--- config.mk ---
export PLATFORM = ihp-sg13g2
export DESIGN_NAME = regfile_write_arbiter
export DESIGN_NICKNAME = d
export VERILOG_FILES = /design/src/rtl/regfile_write_arbiter.sv
export SDC_FILE = /design/constraint.sdc
export NUM_CORES = 1
export LEC_CHECK = 0
export BUFFER_PORTS_ARGS = -buffer_cell sg13g2_buf_2
export CAP_MARGIN = 15
export CORE_UTILIZATION = 52
export DETAILED_ROUTE_END_ITERATION = 7
export PLACE_DENSITY_LB_ADDON = 0.25
export SLEW_MARGIN = 10
export SYNTH_ARGS = -nofsm -noshare
export SYNTH_HDL_FRONTEND = slang
export SYNTH_SLANG_ARGS = --single-unit
--- constraint.sdc ---
create_clock -name clk -period 1.2 [get_ports clk]
set_clock_uncertainty 0.1 [all_clocks]
set_input_delay 0.06 -clock clk [delete_from_list [all_inputs] [get_ports clk]]
set_output_delay 0.06 -clock clk [all_outputs]
set_load 0.005 [all_outputs]
--- src/rtl/regfile_write_arbiter.sv ---
// Register-file write-port arbiter.
// Merges ALU and load-unit writeback requests onto one registered write port,
// and keeps a busy scoreboard of destinations reserved at issue but not yet written back.
module regfile_write_arbiter #(
    parameter int RR_ENABLE = 1
) (
    input  logic        clk,
    input  logic        rst_n,
    input  logic        alu_valid,
    input  logic [4:0]  alu_rd,
    input  logic [31:0] alu_data,
    output logic        alu_ready,
    input  logic        lsu_valid,
    input  logic [4:0]  lsu_rd,
    input  logic [31:0] lsu_data,
    input  logic [2:0]  lsu_pattern,
    output logic        lsu_ready,
    input  logic        reserve_valid,
    input  logic [4:0]  reserve_rd,
    output logic        rf_wr_enable,
    output logic [4:0]  rf_wr_address,
    output logic [31:0] rf_wr_data,
    output logic [2:0]  rf_write_pattern,
    output logic [31:0] busy_mask
);

    // Write patterns understood by the register memory.
    localparam logic [2:0] REGISTER_WRITE_WORD          = 3'd0;
    localparam logic [2:0] REGISTER_WRITE_HALF_SIGNED   = 3'd1;
    localparam logic [2:0] REGISTER_WRITE_HALF_UNSIGNED = 3'd2;
    localparam logic [2:0] REGISTER_WRITE_BYTE_SIGNED   = 3'd3;
    localparam logic [2:0] REGISTER_WRITE_BYTE_UNSIGNED = 3'd4;

    typedef enum logic {
        GRANT_ALU = 1'b0,
        GRANT_LSU = 1'b1
    } grant_t;

    grant_t      last_grant_reg;
    logic        rf_wr_enable_reg;
    logic [4:0]  rf_wr_address_reg;
    logic [31:0] rf_wr_data_reg;
    logic [2:0]  rf_write_pattern_reg;
    logic [31:0] busy_mask_reg;

    logic        alu_preferred;
    logic        alu_fire;
    logic        lsu_fire;
    logic        xfer;
    logic [4:0]  xfer_rd;
    logic [31:0] xfer_data;
    logic [2:0]  xfer_pattern;
    logic [31:0] clear_mask;
    logic [31:0] set_mask;
    logic [31:0] busy_mask_next;

    // Grant selection: ALU wins a conflict only in round-robin mode when the LSU went last.
    // Ready is held low throughout reset so nothing is accepted while the port is cleared.
    always_comb begin
        alu_preferred = (RR_ENABLE != 0) && (last_grant_reg == GRANT_LSU);
        alu_ready     = rst_n && alu_valid && (!lsu_valid || alu_preferred);
        lsu_ready     = rst_n && lsu_valid && !(alu_valid && alu_preferred);
        alu_fire      = alu_valid && alu_ready;
        lsu_fire      = lsu_valid && lsu_ready;
        xfer          = alu_fire || lsu_fire;
    end

    // Mux the winning request onto the write-port inputs; ALU results are always full words.
    always_comb begin
        xfer_rd      = alu_rd;
        xfer_data    = alu_data;
        xfer_pattern = REGISTER_WRITE_WORD;
        if (lsu_fire) begin
            xfer_rd      = lsu_rd;
            xfer_data    = lsu_data;
            xfer_pattern = lsu_pattern;
        end
    end

    // Scoreboard update: a reservation beats a same-edge clear, and x0 is never busy.
    always_comb begin
        clear_mask     = xfer ? (32'd1 << xfer_rd) : 32'd0;
        set_mask       = reserve_valid ? (32'd1 << reserve_rd) : 32'd0;
        busy_mask_next = ((busy_mask_reg & ~clear_mask) | set_mask) & ~32'd1;
    end

    // Round-robin history only moves on a completed transfer.
    always_ff @(posedge clk or negedge rst_n) begin
        if (!rst_n) begin
            last_grant_reg <= GRANT_LSU;
        end else if (alu_fire) begin
            last_grant_reg <= GRANT_ALU;
        end else if (lsu_fire) begin
            last_grant_reg <= GRANT_LSU;
        end
    end

    // Registered write port: enable pulses per transfer (suppressed for x0); address/data/pattern hold when idle.
    always_ff @(posedge clk or negedge rst_n) begin
        if (!rst_n) begin
            rf_wr_enable_reg     <= 1'b0;
            rf_wr_address_reg    <= 5'd0;
            rf_wr_data_reg       <= 32'd0;
            rf_write_pattern_reg <= REGISTER_WRITE_WORD;
        end else begin
            rf_wr_enable_reg <= xfer && (xfer_rd != 5'd0);
            if (xfer) begin
                rf_wr_address_reg    <= xfer_rd;
                rf_wr_data_reg       <= xfer_data;
                rf_write_pattern_reg <= xfer_pattern;
            end
        end
    end

    // Busy scoreboard register.
    always_ff @(posedge clk or negedge rst_n) begin
        if (!rst_n) begin
            busy_mask_reg <= 32'd0;
        end else begin
            busy_mask_reg <= busy_mask_next;
        end
    end

    assign rf_wr_enable     = rf_wr_enable_reg;
    assign rf_wr_address    = rf_wr_address_reg;
    assign rf_wr_data       = rf_wr_data_reg;
    assign rf_write_pattern = rf_write_pattern_reg;
    assign busy_mask        = busy_mask_reg;

endmodule

==> metrics.csv <==
stage,metric,value,unit
outcome,status,"finished, violations left",
outcome,violations,"fanout limit, setup timing",
placement,place_area,8980,sq um
setup_path,startpoint_type,flip-flop,
yosys,avgSynthCellArea,18.7,sq um
drt,dr.pass1.iters,5,
sta,drv_fanout,1,
clock_tree,cts_tree,built,
drt,drt-initial-drc-count,341,
sta,maxSlewHeadroom,0.853,
yosys,synth.cell_area,7600,sq um
sta,hold_viol_final,0,
setup_path,cp_max_fo,8,
setup_path,crit_path_end_kind,flip-flop,
layout,largest_register_ffs,32,
sta,rsz0062_at_grt,yes,
yosys,ys_types,22,
sta,tns,-0.887,ns
layout,area_growth,44.3,%
setup_path,cp_common_cell,buf_8,
die,core_area,14100,sq um
drt,num_vias,4371,
sta,setup_viol,37,
clock_tree,cts_buffers,17,
layout,antenna_cells,0,
yosys,syn_nets,494,
sta,fin_ws,-0.0795,ns
placement,io_buffers,160,
setup_path,worstPathCellList,nand2b_2 -> nor2b_2 -> buf_8 -> buf_8 -> buf_16 -> mux2_2 -> o21ai_1,
clock_tree,clock_latency,0.33,ns
yosys,syn_inst,407,
setup_path,crit_family,simple AND/OR/NAND/NOR gates,
clock_tree,clk_path_buf_depth,2,
layout,nets,778,
setup_path,crit_arrival,1.36,ns
grt,grt_max_degree,17,
yosys,ys_warn_count,1,
sta,maxSlewViolCount,0,
sta,fin_crit_sh,1.07,
sta,timing.fmax,782,MHz
setup_path,critPathRequiredTime,1.28,ns
yosys,ys_ff_latch,73,
setup_path,critical_path.max_stage_delay,0.19,ns
die,tapCellCount,0,
layout,final_cell_mix,"buf_2, dlygate4sd3_1, mux2_1",
die,ioPinCount,162,
drt,via_per_inst,6.28,
placement,hpwl,14400,um
power_and_ir_drop,ir_drop,7.48,mV
die,die_h,156,um
clock_tree,cts.clk_slew.worst_paths,0.03,ns
layout,fillers,493,
die,die_w,156,um
clock_tree,cts_htree_levels,4,
drt,wirelength,21900,um
setup_path,crit_slowest_cell,mux2_2,
layout,final_area,11000,sq um
layout,final_layout_size_suffix_gt1_frac,0.315,
die,placementRows,31,
hold_path,hold_class,in -> reg,
sta,tightest_slew,0.369,ns
clock_tree,clockRootBuffer,buf_4,
setup_path,worstSetupPathType,reg -> reg,
grt,antenna_found_initial,0,
grt,grt_pass1_wl,31700,um
placement,place.gp.congestion,0.527,
layout,layout_commonest_cell,buf_2,
grt,grt_overflow_total,0,
drt,wl_per_cell,31.5,um
yosys,yosysSeqAreaShare,0.471,
sta,period_needed,1.28,ns
die,die_area,24300,sq um
power_and_ir_drop,p_per_area,578,nW/um^2
setup_path,cp.buffers_inverters,3,
power_and_ir_drop,p_leak,317,nW
grt,grt_pass1_vias,4239,
drt,drc_errors,0,
drt,antenna_left,0,
power_and_ir_drop,power,6.34,mW
grt,grt_usage,0.118,
die,initial_core_util,0.538,
clock_tree,clock-sinks,73,
job,drv_cap,0,
==> logic make-up after synthesis <==
logic type	after synthesis	synth area share
and+or+nand+nor	106	0.112
muxes	89	0.216
DFF	73	0.471
AOI/OAI and AO/OA	70	0.107
buffers and inverters	68	0.0933
other	1	0.000955
==> layer usage <==
| metal | routed length (um) | part of all wire | up-vias | GRT usage |
|---|---|---|---|---|
| Metal1 | - | - | 2054 | - |
| Metal3 | 8060 | 0.37 | 255 | 0.154 |
| Metal4 | 1640 | 0.075 | 4 | 0.00921 |
| Metal2 | 12200 | 0.56 | 2058 | 0.328 |
| Metal5 | 18 | 0.00082 | - | 0 |
==> final timing paths <==
path | from | to | slack, ns | cells after the start
max | alu_preferred$_DFFE_PN1P_ | busy_mask[3]$_DFF_PN0_ | -0.08 | 7
min | reserve_rd[1] | busy_mask[21]$_DFF_PN0_ | 0.04 | 4
max reg2reg | alu_preferred$_DFFE_PN1P_ | busy_mask[3]$_DFF_PN0_ | -0.08 | 7
min reg2reg | rf_write_pattern[1]$_DFFE_PN0P_ | rf_write_pattern[1]$_DFFE_PN0P_ | 0.20 | 2
min in group asynchronous | rst_n | busy_mask[24]$_DFF_PN0_ | 0.19 | 3
max in group asynchronous | rst_n | rf_wr_data[14]$_DFFE_PN0P_ | 0.45 | 4
==> final cells by class <==
type / instances / area (sq um) / area share
Clock buffer: 17 / 392 / 0.0357
Clock inverter: 7 / 38.1 / 0.00347
Inverter: 36 / 196 / 0.0179
Multi-Input combinational cell: 265 / 3310 / 0.302
Sequential cell: 73 / 3580 / 0.326
Tie cell: 1 / 7.26 / 0.000662
Timing Repair Buffer: 297 / 3450 / 0.315
==> power breakdown <==
part	internal, mW	switching, mW
sequential	3.40	0.0904
clock	1.02	0.678
combinational	0.693	0.459
total	5.12	1.23
==> cells in the mapped netlist (all sizes together) <==
cell type	count	share of area
buf	32	0.068
nor2b	7	0.0088
o21ai	33	0.039
nand2	10	0.0095
a22oi	6	0.0086
inv	36	0.026
nor3	14	0.017
dfrbpq	73	0.47
nor4	2	0.0029
nor2	56	0.053
a221oi	31	0.059
nand2b	14	0.017
tielo	1	0.00095
and2	3	0.0036
mux2	89	0.22
==> worst min-delay path, delay by kind of cell <==
kind	cells	cell delay [ns]
buffers and inverters	1	0.07
AOI/OAI and AO/OA	2	0.19
and+or+nand+nor	1	0.13
==> stage by stage <==
stage               hold WS (ns)  setup WS, ns   util  std cells
CTS                       0.0290      -0.00466  0.764        688
global route              0.0520        -0.115  0.777        696
global placement           0.153        0.0517  0.636        580
detailed placement         0.154        0.0321  0.636        580
floorplan                 0.0570        0.0743      -        407
finish                    0.0450       -0.0795  0.777        696
==> what timing repair did <==
action | in CTS | in global routing
hold endpoints to repair | 45 | 0
endpoints found under the setup margin | 1 | 59
setup buffers | 2 | 8
hold buffers | 82 | 0
resized for setup | 2 | 12
pin swaps | 0 | 3
Note: power is estimated with default switching activity, not from simulation.
